<file path="src/rtl/hex_scroll_pkg.sv">
// Shared definitions for the scrolling seven-segment message display:
// FSM state encoding, the blank segment pattern and the character glyph table.
package hex_scroll_pkg;

  typedef enum logic [0:0] {
    ST_IDLE = 1'b0,
    ST_RUN  = 1'b1
  } state_t;

  // Active-low segments, bit order {g,f,e,d,c,b,a}
  localparam logic [6:0] SEG_BLANK = 7'h7F;

  localparam int GLYPH_COUNT = 16;

  // Hexadecimal glyphs 0..F; codes beyond the table show blank
  localparam logic [6:0] GLYPH_TABLE [GLYPH_COUNT] = '{
    7'h40, 7'h79, 7'h24, 7'h30,
    7'h19, 7'h12, 7'h02, 7'h78,
    7'h00, 7'h10, 7'h08, 7'h03,
    7'h46, 7'h21, 7'h06, 7'h0E
  };

endpackage

</file>
<file path="src/rtl/hex_scroll_display_char_seg_decoder.sv">
// Combinational character-code to active-low seven-segment decoder.
// Codes without a glyph table entry decode to blank.
module char_seg_decoder
  import hex_scroll_pkg::*;
#(
  parameter int CHAR_W = 3
) (
  input  logic [CHAR_W-1:0] code,
  output logic [6:0]        seg
);

  // Look the code up in the glyph table, defaulting to blank
  always_comb begin
    seg = SEG_BLANK;
    for (int i = 0; i < GLYPH_COUNT; i++) begin
      if ((i < (2 ** CHAR_W)) && (code == CHAR_W'(i))) begin
        seg = GLYPH_TABLE[i];
      end
    end
  end

endmodule

</file>
<file path="src/rtl/hex_scroll_display.sv">
// Scrolling message display: a writable MSG_LEN-character message is shown
// through a NUM_DIGITS-wide window on active-low seven-segment digits.
// The window start auto-scrolls on a prescaled tick (either direction) or is
// loaded directly. Optional digit blinking is enabled by HEX_SCROLL_BLINK_EN.
module hex_scroll_display
  import hex_scroll_pkg::*;
#(
  parameter  int NUM_DIGITS = 8,
  parameter  int MSG_LEN    = 8,
  parameter  int CHAR_W     = 3,
  parameter  int PRESCALE   = 50000000,
  localparam int OW         = (MSG_LEN > 1) ? $clog2(MSG_LEN) : 1
) (
  input  logic                    clk,
  input  logic                    rst_n,
  input  logic                    start,
  input  logic                    stop,
  input  logic                    dir,
  input  logic                    load_offset,
`ifdef HEX_SCROLL_BLINK_EN
  input  logic                    blink,
`endif
  input  logic [OW-1:0]           offset_in,
  input  logic                    wr_en,
  input  logic [OW-1:0]           wr_addr,
  input  logic [CHAR_W-1:0]       wr_data,
  output logic [7*NUM_DIGITS-1:0] seg,
  output logic [OW-1:0]           offset,
  output logic                    running,
  output logic                    wrap
);

  localparam int PW = $clog2(PRESCALE);

  state_t                  state_q;
  state_t                  state_d;
  logic [PW-1:0]           presc_q;
  logic [PW-1:0]           presc_d;
  logic [OW-1:0]           offset_q;
  logic [OW-1:0]           offset_d;
  logic                    wrap_q;
  logic                    wrap_d;
  logic                    tick;
  logic                    blank_all;
  logic [CHAR_W-1:0]       msg [MSG_LEN];
  logic [7*NUM_DIGITS-1:0] seg_q;
  logic [7*NUM_DIGITS-1:0] seg_d;

  // Message index shown on digit d for a given window start
  function automatic logic [OW-1:0] window_index(input logic [OW-1:0] off, input int d);
    return OW'((int'(off) + NUM_DIGITS - 1 - d) % MSG_LEN);
  endfunction

  // Run/idle state register
  always_ff @(posedge clk or negedge rst_n) begin
    if (!rst_n) begin
      state_q <= ST_IDLE;
    end else begin
      state_q <= state_d;
    end
  end

  // Next state: stop dominates start when both are asserted
  always_comb begin
    state_d = state_q;
    case (state_q)
      ST_IDLE: if (start && !stop) state_d = ST_RUN;
      ST_RUN:  if (stop)           state_d = ST_IDLE;
      default:                     state_d = ST_IDLE;
    endcase
  end

  // Tick generation, offset stepping with wrap detection, prescaler advance
  always_comb begin
    tick     = (state_q == ST_RUN) && (presc_q == PW'(PRESCALE - 1));
    offset_d = offset_q;
    wrap_d   = 1'b0;
    presc_d  = '0;
    if (load_offset) begin
      offset_d = (int'(offset_in) >= MSG_LEN) ? '0 : offset_in;
    end else if (tick) begin
      if (!dir) begin
        if (offset_q == OW'(MSG_LEN - 1)) begin
          offset_d = '0;
          wrap_d   = 1'b1;
        end else begin
          offset_d = offset_q + OW'(1);
        end
      end else begin
        if (offset_q == '0) begin
          offset_d = OW'(MSG_LEN - 1);
          wrap_d   = 1'b1;
        end else begin
          offset_d = offset_q - OW'(1);
        end
      end
    end
    if ((state_q == ST_RUN) && (state_d == ST_RUN) && !load_offset && !tick) begin
      presc_d = presc_q + PW'(1);
    end
  end

  // Offset, prescaler and wrap pulse registers
  always_ff @(posedge clk or negedge rst_n) begin
    if (!rst_n) begin
      offset_q <= '0;
      presc_q  <= '0;
      wrap_q   <= 1'b0;
    end else begin
      offset_q <= offset_d;
      presc_q  <= presc_d;
      wrap_q   <= wrap_d;
    end
  end

  // Message storage: reset to an ascending code pattern, out-of-range writes dropped
  always_ff @(posedge clk or negedge rst_n) begin
    if (!rst_n) begin
      for (int k = 0; k < MSG_LEN; k++) begin
        msg[k] <= CHAR_W'(k);
      end
    end else if (wr_en && (int'(wr_addr) < MSG_LEN)) begin
      msg[wr_addr] <= wr_data;
    end
  end

`ifdef HEX_SCROLL_BLINK_EN
  logic blink_phase_q;

  // Blink phase flips on each scroll tick while running, parked low when idle
  always_ff @(posedge clk or negedge rst_n) begin
    if (!rst_n) begin
      blink_phase_q <= 1'b0;
    end else if (state_q == ST_IDLE) begin
      blink_phase_q <= 1'b0;
    end else if (tick) begin
      blink_phase_q <= ~blink_phase_q;
    end
  end

  assign blank_all = blink && blink_phase_q;
`else
  assign blank_all = 1'b0;
`endif

  for (genvar d = 0; d < NUM_DIGITS; d++) begin : g_digit
    logic [OW-1:0]     idx;
    logic [CHAR_W-1:0] code;
    logic [6:0]        glyph;

    assign idx  = window_index(offset_q, d);
    assign code = msg[idx];

    char_seg_decoder #(
      .CHAR_W(CHAR_W)
    ) u_dec (
      .code(code),
      .seg (glyph)
    );

    assign seg_d[7*d +: 7] = blank_all ? SEG_BLANK : glyph;
  end

  // Registered segment outputs, blank while in reset
  always_ff @(posedge clk or negedge rst_n) begin
    if (!rst_n) begin
      seg_q <= '1;
    end else begin
      seg_q <= seg_d;
    end
  end

  assign seg     = seg_q;
  assign offset  = offset_q;
  assign wrap    = wrap_q;
  assign running = (state_q == ST_RUN);

endmodule

</file>
<file path="config.mk">
export PLATFORM = asap7
export DESIGN_NAME = hex_scroll_display
export DESIGN_NICKNAME = d
export VERILOG_FILES = /design/src/rtl/hex_scroll_pkg.sv /design/src/rtl/hex_scroll_display_char_seg_decoder.sv /design/src/rtl/hex_scroll_display.sv
export SDC_FILE = /design/constraint.sdc
export NUM_CORES = 1
export LEC_CHECK = 0
export BUFFER_PORTS_ARGS = -buffer_cell BUFx2_ASAP7_75t_R
export CAP_MARGIN = 30
export CORE_MARGIN = 1.5
export CORE_UTILIZATION = 30
export CORNER = BC
export DETAILED_ROUTE_END_ITERATION = 7
export PLACE_DENSITY = 0.57
export SYNTH_ARGS = -nofsm -noshare
export SYNTH_HDL_FRONTEND = slang
export SYNTH_SLANG_ARGS = --single-unit
</file>
<file path="constraint.sdc">
# times in ps, capacitances in fF
create_clock -name clk -period 580 [get_ports clk]
set_input_delay 116 -clock clk [delete_from_list [all_inputs] [get_ports clk]]
set_output_delay 116 -clock clk [all_outputs]
set_load 3 [all_outputs]
</file>
* Word level (Yosys, flattened, before mapping)
Index checks and enable logic that the tools add are counted.
Operators by class: shift operators 0, eq/ne operators 58, muxes and demuxes 105, add/subtract/negate cells 12, $mul 0, div/mod/pow operators 0, $lt $le $gt $ge 10, bitwise operators 10, reductions and logical operators 19
Operator list (count):
- 7-bit 2-to-1 mux | 56
- 3-bit equality test, second input constant | 33
- 3-bit binary-select mux with 3-bit select | 8
- 3-bit 2-to-1 mux | 22
- 3-bit by 2-bit equality test with 1-bit output, second input constant | 16
- 6-bit 2-to-1 mux | 8
- 4-bit greater-or-equal comparator, second input constant | 9
- 3-bit NOT with 4-bit output | 9
- 3-bit zero test | 9
- 26-bit by 1-bit adder with 26-bit output, second input constant | 1
- 26-bit equality test, second input constant | 1
- 26-bit 2-to-1 mux | 1
- 24-bit bitwise mux | 1
- 3-bit by 1-bit equality test with 1-bit output, second input constant | 8
- 3-bit subtractor, second input constant | 4
- 3-bit demux with 3-bit select | 1
- 3-bit by 1-bit subtractor with 3-bit output, second input constant | 3
- 1-bit 2-to-1 mux | 7
- 3-bit by 1-bit adder with 3-bit output, second input constant | 2
- 1-bit logical AND | 6
- 3-bit by 2-bit subtractor with 3-bit output, second input constant | 2
- 4-bit by 1-bit less-than comparator with 1-bit output, second input constant | 1
- 1-bit zero test | 3
- 1-bit one-hot mux with 2 select lines | 1
- 2 further kinds | 2
Storage, ports and cells: logic and storage cells 227, memories kept 0, flip-flop bits (word level) 111, memory bits (read-only) 0, bits of input ports 16, bits in latches 0, output and inout bits 61, RAM bits 0

* Depth between registers and ports, before layout
Gate-level depths: netlist of the first run.
depth in word-level cells 16, depth in mapped cells 8, mapped depth without buffers 6

* By module
Synthesis of the first run repeated with hierarchy kept, for this count alone.
Second synthesis, totals: cells, all modules 643, area, all modules 89.886 um^2
Modules (own cells, without submodules):
- hex_scroll_display | area an instance 79.344 um^2, times used 1, cells an instance 535, sequential area each 42.078 um^2
- char_seg_decoder at g_digit[1].u_dec ... | area an instance 1.239 um^2, times used 7, cells an instance 13, sequential area each 0.000 um^2
- char_seg_decoder at g_digit[0].u_dec | area an instance 1.866 um^2, times used 1, cells an instance 17, sequential area each 0.000 um^2

* Least setup slack after synthesis of the first run
OpenSTA, ideal clock, no wires.
kind reg2reg, start register presc_q[0], end register presc_q[14], setup time 14.6 ps, setup slack 331.5 ps, period minus slack after synthesis 248.5 ps, stages on the path, launching flop included 8, arrival time 233.9 ps, data required time 565.4 ps, path buffers 1, path through DFFASRHQNx1 > OR5x1 > BUFx3 > OR5x1 > OR2x6 > OR3x1 > XOR2x2 > AND2x2
On the way: longest elaborated chain between the ends 5, elaborated cells on any way between the ends 6, classes of those cells add/sub: 1; eq/ne: 1; mux: 1; reduce/logical: 3
RTL lines:
- start: declaration | RTL line hex_scroll_display.sv:37 | logic [PW-1:0] presc_q;
- start signal: assignment | RTL line hex_scroll_display.sv:111 | presc_q <= presc_d;
- branches (longest 4 deep; another with 26-bit by 1-bit adder with 26-bit output)
- 26-bit 2-to-1 mux * | RTL line hex_scroll_display.sv:98 | if ((state_q == ST_RUN) && (state_d == ST_RUN) && !load_offset && !tick) begin
- named net presc_d[14] | RTL line hex_scroll_display.sv:38 | logic [PW-1:0] presc_d;
Mark *: on every way through the listed nets, which the timed path passes. A chain may end at the register's enable or synchronous reset.

* Worst setup path after layout of the first run
start register offset_q[0] (netlist: offset[0]), end output offset[0]
RTL lines:
- start: declaration | RTL line hex_scroll_display.sv:39 | logic [OW-1:0] offset_q;
- start signal: assignment | RTL line hex_scroll_display.sv:110 | offset_q <= offset_d;
- end: declaration | RTL line hex_scroll_display.sv:28 | output logic [OW-1:0] offset,
No word-level cell between the ends.

==> results.md, run 1 <==
* Outcome: complete, no violations
* Sw Ratio at 38.0%
* CP startpoint kind: flop
* Vias per cell at 6.32
* GPL Wtd Cong at 0.548
* PortBufs at 76
* CP Capture Type: output port
* Clock power share at 16.9%
* Leak at 49.9 nW
* Largest net degree at the start of global routing at 66
* Post-DRT Antenna Nets at 0
* RSZ-0062 raised after global routing: false
* Post-CTS setup buffer count at 0
* Worst-Skew Late Latency at 54 ps
* Share of power burned in registers at 37.0%
* Synth Instances at 640
* Starting Density at 30.4%
* Worst-path fanout max at 29
* Worst setup margin at 196 ps
* Area Growth Syn to Fin at 17.7%
* Highest clock rate at 2600 MHz
* First-pass GRT wire length at 2.74 mm
* Max_cap viols at 0
* Synthesized area at 89.2 um2
* Worst VDD drop at 0.00210 V
* DR WL/cell at 1.83 um
* Diode count at 0
* 1st-pass router iterations at 4
* Actual slew at the worst max-slew pin at 160 ps
* CTS Hold Bufs at 0
* Routed M3 length at 852 um
* Top-Level Pins at 77
* Unique masters post-synth at 29
* Core area at 293 um2
* Clock Pin Slew Worst Setup and Hold Paths at 27 ps
* DRC at 0
* PostCTS Resize Cnt at 0
* Fin. max-slew vios at 0
* DRT iter0 DRCs at 166
* Via count at 6003
* Dpl cells at 933
* Total clock buffers created by CTS at 9
* TNS Setup at 0 ps
* Final hold vios at 0
* FP Rows at 63
* DP Worst Slack at 257 ps
* Max_slew headroom at 50.1%
* DP Wirelength at 1.35 mm
* Arrival @ worst endpoint at 268 ps
* Sequential fraction of the synthesis area at 47.2%
* Vias in the first global route at 5417
* PwrDens at 9330 mW/mm2
* H-Tree Depth at 3
* Clk sinks at 111
* Design Area, Final at 105 um2
* Hold Crit Class: reg2reg
* Area after DPL at 102 um2
* CTS max path bufs at 2
* Post-route insts no fill at 950
* Total grt overflow at 0
* DIE WIDTH at 20.2 um
* Worst setup path category: reg2out
* Cell Int Power at 0.607 mW
* Final setup violation count at 0
* Worst EP required at 464 ps
* Share of layout cells above drive strength 1 at 32.4%
* Die area at 410 um2
* Share of the clock period used by the worst path at 66.3%
* GRT Total Usage at 5.22%
* CTS tree: built
* Die Y at 20.2 um
* Clock Skews at 4.89 ps
* Final WL at 1.74 mm
* Synth Warn # at 1
* Pwr Total at 0.979 mW
* Sw Pwr at 0.372 mW
* CTS root buf: BUFx4
* Avg Cell Area, Syn at 0.139 um2
* Routed M4 length at 123 um
* Comb power frac at 46.1%
* Layout Nets at 835
* M2 wire length at 701 um
* Final min period at 384 ps
* Yosys reg bits at 111
## synthesized netlist by cell type
cell         count  area, um2
AND4x1          15       1.53
OR4x2            1      0.117
TIEHIx1          1     0.0437
AND3x1          28       2.45
OR2x2           21       1.84
OR4x1            5      0.510
OR2x6            1      0.175
BUFx3            1     0.0875
OA211x2         43       5.02
NOR3x1           1      0.160
AOI21x1          2      0.233
XOR2x2           8       1.28
AND3x2           2      0.204
OR3x1           47       4.11
OR3x2            1      0.102
AND5x1           2      0.233
NOR2x1          15       1.31
BUFx2           20       1.46
OR5x1            2      0.233
AND2x2          28       2.45
AO21x1          50       4.37
MAJx2            8       1.05
OA21x2          37       3.78
XNOR2x2         22       3.53
AOI211x1         1      0.175
DFFASRHQNx1    111       42.1
INVx1          103       4.51
NAND2x1         44       3.85
OAI21x1         20       2.33
## per-stage QoR
step / hold slack [ps] / util, %
3_5_place_dp: 48.3 / 34.8
5_1_grt: 50.2 / 35.8
6_report: 48.4 / 35.8
3_3_place_gp: 47.5 / 34.8
2_1_floorplan: 45.7 / -
4_1_cts: 48.8 / 35.7
## placed cells by master (no fill, tap or decap), types with 3 or more instances in the layout
cell type	n
CKINVDCx5p33	3
OR3x1	47
XNOR2x2	22
NOR2x1	15
DFFASRHQNx1	111
INVx1	103
XOR2x2	8
AO21x1	50
BUFx2	75
OA21x2	37
AND3x1	28
AND2x2	28
OAI21x1	20
OA211x2	43
MAJx2	8
NAND2x1	44
OR2x2	21
TIEHIx1	111
AND4x1	15
BUFx4	9
OR4x1	5
## critical path, cell delays in order, from the launching register on
cell and delay, ps:
DFFASRHQNx1 96, INVx1 72, BUFx2 36
## kinds of logic after synthesis
| kind of cell | share of synthesized area [%] |
|---|---|
| XOR/XNOR | 5.39 |
| flip-flops | 47.2 |
| other | 0.0490 |
| AO/OA/AOI/OAI | 17.8 |
| adder cells (fa/ha/maj) | 1.18 |
| buffers and inverters | 6.78 |
| AND/OR/NAND/NOR | 21.6 |
## sequential cells by signal, summed over array words and instances (netlist names)
signal,count
presc_q,26
offset,3
seg,56
running,1
msg,24
wrap,1
## power by group through the flow
stage               Combinational (mW)  Sequential (mW)  Clock [mW]
global placement                 0.453            0.371           0
floorplan                        0.359            0.360           0
global route                     0.474            0.366       0.179
finish                           0.451            0.362       0.165
CTS                              0.456            0.363       0.170
detailed placement               0.455            0.371           0
## metal layers
layer / share of wire, % / vias up / global-route usage (%)
M1: - / 2383 / -
M2: 40 / 3311 / 11.8
M3: 49 / 244 / 10.3
M4: 7.1 / 65 / 1.68
M5: 3.5 / 0 / 1.85
M6: 0 / 0 / 0
M7: 0 / - / 0
## path summary, 6_finish.rpt
kind	slack [ps]	cells after the start	start	end
worst min-delay path	48	2	presc_q[4]	presc_q[4]
min in group asynchronous	61	1	rst_n	seg[5]
worst max-delay path	196	2	offset[0]	offset[0]
worst min register to register	48	2	presc_q[4]	presc_q[4]
worst max register to register	243	6	offset[0]	seg[49]
max in group asynchronous	411	2	rst_n	seg[49]
## final cells by class
type | count | area (um2)
Clock inverter | 6 | 1.50
Timing Repair Buffer | 79 | 6.17
Tie cell | 111 | 4.86
Tap cell | 126 | 3.67
Multi-Input combinational cell | 404 | 41.0
Fill cell | 1502 | 188
Inverter | 103 | 4.51
Sequential cell | 111 | 42.1
Clock buffer | 10 | 1.15
No activity file was read; power rests on OpenSTA's default activity.
==> inputs of run 2 (changes only) <==
Settings changed: ABC_AREA set to 1, PLACE_DENSITY 0.57 to 0.59.
Clock period 580 ps to 340 ps, I/O delays scaled along.
==> run 2 against run 1 <==
Non-clock buffer count increased by 4. Clock skew increased by 0.42 ps. Sequential share of layout area decreased by 5.5 points. Sequential power increased by 90%. Largest cell class is now multi-input gates. Clock-buffer cell count increased by 1. Die area increased by 17%.
==> results.md, run 2 <==
* R2r setup slk at 52 ps
* Ranking of synthesized cells by instance count: NOR2x1 (165), DFFASRHQNx1 (111), INVx1 (101)
* Final hold vios at 0
* Die area at 480 um2
* Most frequent cells in the layout: NOR2x1 (165), DFFASRHQNx1 (111), TIEHIx1 (111)
* TNS Setup at 0 ps
* Routed M4 length at 117 um
* DP Wirelength at 1.68 mm
* CP cell instances: BUFx3 > NOR2x1 > NOR2x1 > NAND2x1 > AOI21x1 > NOR2x1 > AO21x1 > NOR2x1
* Clock Pin Slew Worst Setup and Hold Paths at 23 ps
* RR Endpoint: seg[43]
* Clk sinks at 111
* Routed M3 length at 1.03 mm
* Register area at 42.1 um2
* Area after DPL at 120 um2
* Sequential fraction of the synthesis area at 39.2%
* Vias in the first global route at 6533
* Worst VDD drop at 0.00344 V
* 1st-pass router iterations at 4
* Hold Crit Class: in2async
* Worst-path fanout max at 50
* FP Rows at 69
* Synth Instances at 799
* CTS root buf: BUFx4
* WP buf/inv at 1
* Area Growth Syn to Fin at 13.2%
* DR WL/cell at 1.86 um
* GRT Total Usage at 5.45%
* CTS Hold Bufs at 0
* Clock Skews at 5.31 ps
* Worst-Skew Late Latency at 53 ps
* Avg Cell Area, Syn at 0.134 um2
* Layout Nets at 996
* Highest clock rate at 3470 MHz
* DIE WIDTH at 21.9 um
* Die Y at 21.9 um
* CP delay by family, top: simple AND/OR/NAND/NOR gates
* Design Area, Final at 122 um2
* Commonest non-fill, non-tap cell in the layout: NOR2x1
* FF-to-FF Start: offset[0]
* PostCTS Resize Cnt at 0
* Diode count at 0
* Total clock buffers created by CTS at 9
* Post-CTS setup buffer count at 0
* Largest net degree at the start of global routing at 64
* Via count at 6963
* RSZ-0062 raised after global routing: false
* Worst r2r path cells at 8
* DRC at 0
* Worst EP required at 378 ps
* CTS max path bufs at 2
* M2 wire length at 878 um
* PwrDens at 18200 mW/mm2
* Worst setup path category: reg2reg
* Leak at 54.9 nW
* Arrival @ worst endpoint at 326 ps
* First-pass GRT wire length at 3.38 mm
* Multi-input gate area at 58.0 um2
* CP max stage delay at 63 ps
* Starting Density at 30.5%
* Top-count cell post-synth: NOR2x1
* Share of layout cells above drive strength 1 at 19.2%
* Largest cells by area after synthesis: DFFASRHQNx1 (39%), NOR2x1 (13%), OAI21x1 (9.5%), AOI21x1 (9.0%), NAND2x1 (5.2%)
* PortBufs at 76
* CP most frequent cell: NOR2x1
* Yosys reg bits at 111
* Final WL at 2.09 mm
* Most used DFF post-synth: DFFASRHQNx1
* CTS tree: built
* DRT iter0 DRCs at 139
* H-Tree Depth at 3
* Worst setup path end: seg[43]
* Total grt overflow at 0
* Max reg flops at 56
* GPL Wtd Cong at 0.574
* Fillcell total at 1771
* CP max stage cell: DFFASRHQNx1
* CP Capture Type: flop
* Synth Warn # at 1
* Unique masters post-synth at 27
* Async set-or-reset flop fraction in the synthesized netlist at 100%
* Synthesized area at 107 um2
* CP startpoint kind: flop
* Core area at 352 um2
* Actual slew at the worst max-slew pin at 134 ps
* Final setup violation count at 0
* Post-DRT Antenna Nets at 0
* Final min period at 288 ps
* Outcome: complete, no violations
* Fin. max-slew vios at 0
* CP Depth at 8
* Cell taking the most area after synthesis: DFFASRHQNx1
* Top-area cell type share of the netlist area at 39.2%
* Max_cap viols at 0
* Vias per cell at 6.21
* CP startpoint: offset[0]
* Max_slew headroom at 58.3%
* Top-Level Pins at 77
* Share of the clock period used by the worst path at 84.8%
==> run 2: metal layers <==
| layer | global-route usage (%) | up-vias | share of wire, % |
|---|---|---|---|
| M2 | 12.8 | 3899 | 42 |
| M4 | 1.45 | 56 | 5.6 |
| M7 | 0 | - | 0 |
| M3 | 10.8 | 221 | 49 |
| M1 | - | 2787 | - |
| M5 | 1.53 | 0 | 2.9 |
| M6 | 0 | 0 | 0 |
==> run 2: cell type report <==
class	count	area share, %
inverter	107	3.95
tie	111	3.99
timing repair buffer	83	5.17
tap	138	3.31
multi-input combinational	557	47.7
clock buffer	11	0.960
clock inverter	4	0.300
sequential	111	34.6
==> run 2: metrics by stage <==
step                setup WS, ps  hold slack (ps)  util (%)  instances  power, mW
global route                45.3             12.5      34.5       1122       2.31
CTS                         55.7             12.4      34.5       1122       2.23
floorplan                    123             42.2         -        909       1.74
finish                      51.6             14.7      34.5       1122       2.21
global placement            66.5             51.0      34.1       1107       1.98
detailed placement          65.5             51.8      34.1       1107       1.98
==> run 2: power by group <==
part / switching, mW / total (mW) / internal (mW)
clock network: 0.165 / 0.254 / 0.0892
logic: 0.820 / 1.27 / 0.445
registers: 0.0740 / 0.688 / 0.614
==> run 2: worst min path at each step <==
stage / endpoint / slack [ps] / cells after the start
CTS: msg[22] / 12 / 1
finish: msg[10] / 15 / 1
floorplan: msg[0] / 42 / 0
global route: msg[23] / 12 / 1
global placement: presc_q[0] / 51 / 1
detailed placement: presc_q[0] / 52 / 1
==> run 2: worst reg2reg max path: cells and delay by family (launching register included) <==
family	cells	stage delay [ps]
flops	1	63
simple gates	5	122
buf+inv	1	55
compound gates	2	37
==> run 2: cells by family after synthesis <==
kind of cell    count (synthesis)  share of synthesized area [%]
compound gates                209                           21.8
xor+xnor                       27                           4.03
fa+ha+maj                       8                          0.978
buf+inv                       130                           6.74
flops                         111                           39.2
other cells                     1                         0.0407
simple gates                  313                           27.2
==> inputs of run 3 (changes only) <==
Clock period 340 ps to 261 ps, I/O delays scaled along.
==> run 3 against run 2 <==
Clock-buffer cell count is 1 higher. Register-to-register slack worse by 38 ps. Die area stayed put. First-iteration DRC count is 15% lower. Design area is 1.6% higher. Via count is 2.1% higher. Critical path type is now reg2out. Largest power group unchanged. Flip-flop and latch count stayed put. Sequential share of layout area is 0.54 points lower. Critical endpoint is now offset[1]. Highest routed layer unchanged. Total power is 32% higher. Combinational power is 31% higher. Non-clock buffer count is 15 higher.
==> results.md, run 3 (synthesized netlist as in run 2, its figures left out) <==
* Worst VDD drop at 0.00450 V
* Starting Density at 30.5%
* Max_slew headroom at 67.0%
* Dpl cells at 1120
* CTS tree: built
* Via count at 7106
* Max_cap viols at 0
* Clk sinks at 111
* Final setup violation count at 0
* Area after DPL at 121 um2
* Fillcell total at 1777
* Top-Level Pins at 77
* Max reg flops at 56
* Vias per cell at 6.25
* 1st-pass router iterations at 4
* Worst-path fanout max at 15
* Most frequent cells in the layout: NOR2x1 (165), DFFASRHQNx1 (111), TIEHIx1 (111)
* Final min period at 248 ps
* Share of layout cells above drive strength 1 at 20.4%
* Outcome: complete, no violations
* CP Capture Type: output port
* Total clock buffers created by CTS at 9
* Fin. max-slew vios at 0
* Arrival @ worst endpoint at 196 ps
* R2r setup slk at 14 ps
* Worst setup path category: reg2out
* Post-route insts no fill at 1137
* CTS root buf: BUFx4
* Post-DRT Antenna Nets at 0
* Total grt overflow at 0
* Clock Skews at 5.18 ps
* Area Growth Syn to Fin at 15.0%
* GRT Total Usage at 5.46%
* Die Y at 21.9 um
* TNS Setup at 0 ps
* CP startpoint kind: flop
* First-pass GRT wire length at 3.36 mm
* Final hold vios at 0
* FP Rows at 69
* PortBufs at 76
* Layout Nets at 1011
* PwrDens at 23600 mW/mm2
* H-Tree Depth at 3
* Commonest non-fill, non-tap cell in the layout: NOR2x1
* RSZ-0062 raised after global routing: false
* Largest net degree at the start of global routing at 51
* Leak at 56.4 nW
* Share of the clock period used by the worst path at 95.1%
* DP Wirelength at 1.74 mm
* Vias in the first global route at 6443
* Actual slew at the worst max-slew pin at 106 ps
* Hold Crit Class: in2async
* Design Area, Final at 123 um2
* RR Endpoint: seg[51]
* DRC at 0
* Core area at 352 um2
* FF-to-FF Start: offset[0]
* Die area at 480 um2
* Highest clock rate at 4030 MHz
* GPL Wtd Cong at 0.576
* Final WL at 2.13 mm
* DIE WIDTH at 21.9 um
* DRT iter0 DRCs at 118
* Worst-Skew Late Latency at 53 ps
* Diode count at 0
* Clock Pin Slew Worst Setup and Hold Paths at 25 ps
* CTS max path bufs at 2
* DR WL/cell at 1.87 um
* Worst r2r path cells at 8
* Worst EP required at 209 ps
* Pwr Total at 2.91 mW
==> run 3: cell count changes in the layout (fill, tap and decap cells not counted), sizes merged <==
| cell | previous run | this run |
|---|---|---|
| BUF | 94 | 110 |
| INV | 111 | 109 |
| CKINVDC | 0 | 1 |
==> run 3: worst max-delay path, cell delays in order (launching register included) <==
cell,delay (ps)
DFFASRHQNx1,58
BUFx6f,27
INVx3,25
BUFx2,25
==> run 3: power by group <==
group | internal (mW) | switching (mW) | leakage, nW
clock | 0.133 | 0.215 | 1.30
sequential | 0.799 | 0.0952 | 12.5
combinational | 0.592 | 1.08 | 42.7
total | 1.52 | 1.39 | 56.4
==> run 3: timing repair <==
action,CTS,global route
setup endpoints to repair,0,2
setup buffers,0,2
hold buffers,0,0
resized for setup,0,1
==> run 3: per-layer routing <==
metal	vias up	routed length, um	track usage, %
M2	3967	903	13.0
M1	2817	-	-
M5	0	59	1.47
M6	0	0	0
M7	-	0	0
M3	267	1030	10.6
M4	55	131	1.57
==> run 3: worst max-delay path by stage <==
stage,startpoint,to,slack [ps],cells past startpoint
floorplan,presc_q[0],presc_q[25],44,9
global placement,offset[0],seg[52],23,8
detailed placement,offset[0],seg[24],21,8
CTS,offset[1],offset[1],5,3
global route,offset[1],offset[1],7,3
finish,offset[1],offset[1],13,3
==> run 3: cell type report <==
type	instances	area [um2]	area share, %
multi-input cells	557	58.0	47.0
flip-flops and latches	111	42.1	34.1
repair buffers	98	7.83	6.34
tie cells	111	4.86	3.93
inverters	107	4.81	3.90
well taps	138	4.02	3.26
clock buffers	12	1.34	1.09
clock inverters	3	0.539	0.437
==> run 3: metrics by stage <==
stage / setup slack [ps] / hold WS (ps) / utilization, %
6_report: 12.7 / 5.24 / 35.1
5_1_grt: 7.36 / 4.56 / 35.1
4_1_cts: 4.76 / 4.58 / 35.0
3_5_place_dp: 21.0 / 51.9 / 34.5
3_3_place_gp: 23.2 / 50.9 / 34.5
2_1_floorplan: 44.0 / 26.4 / -
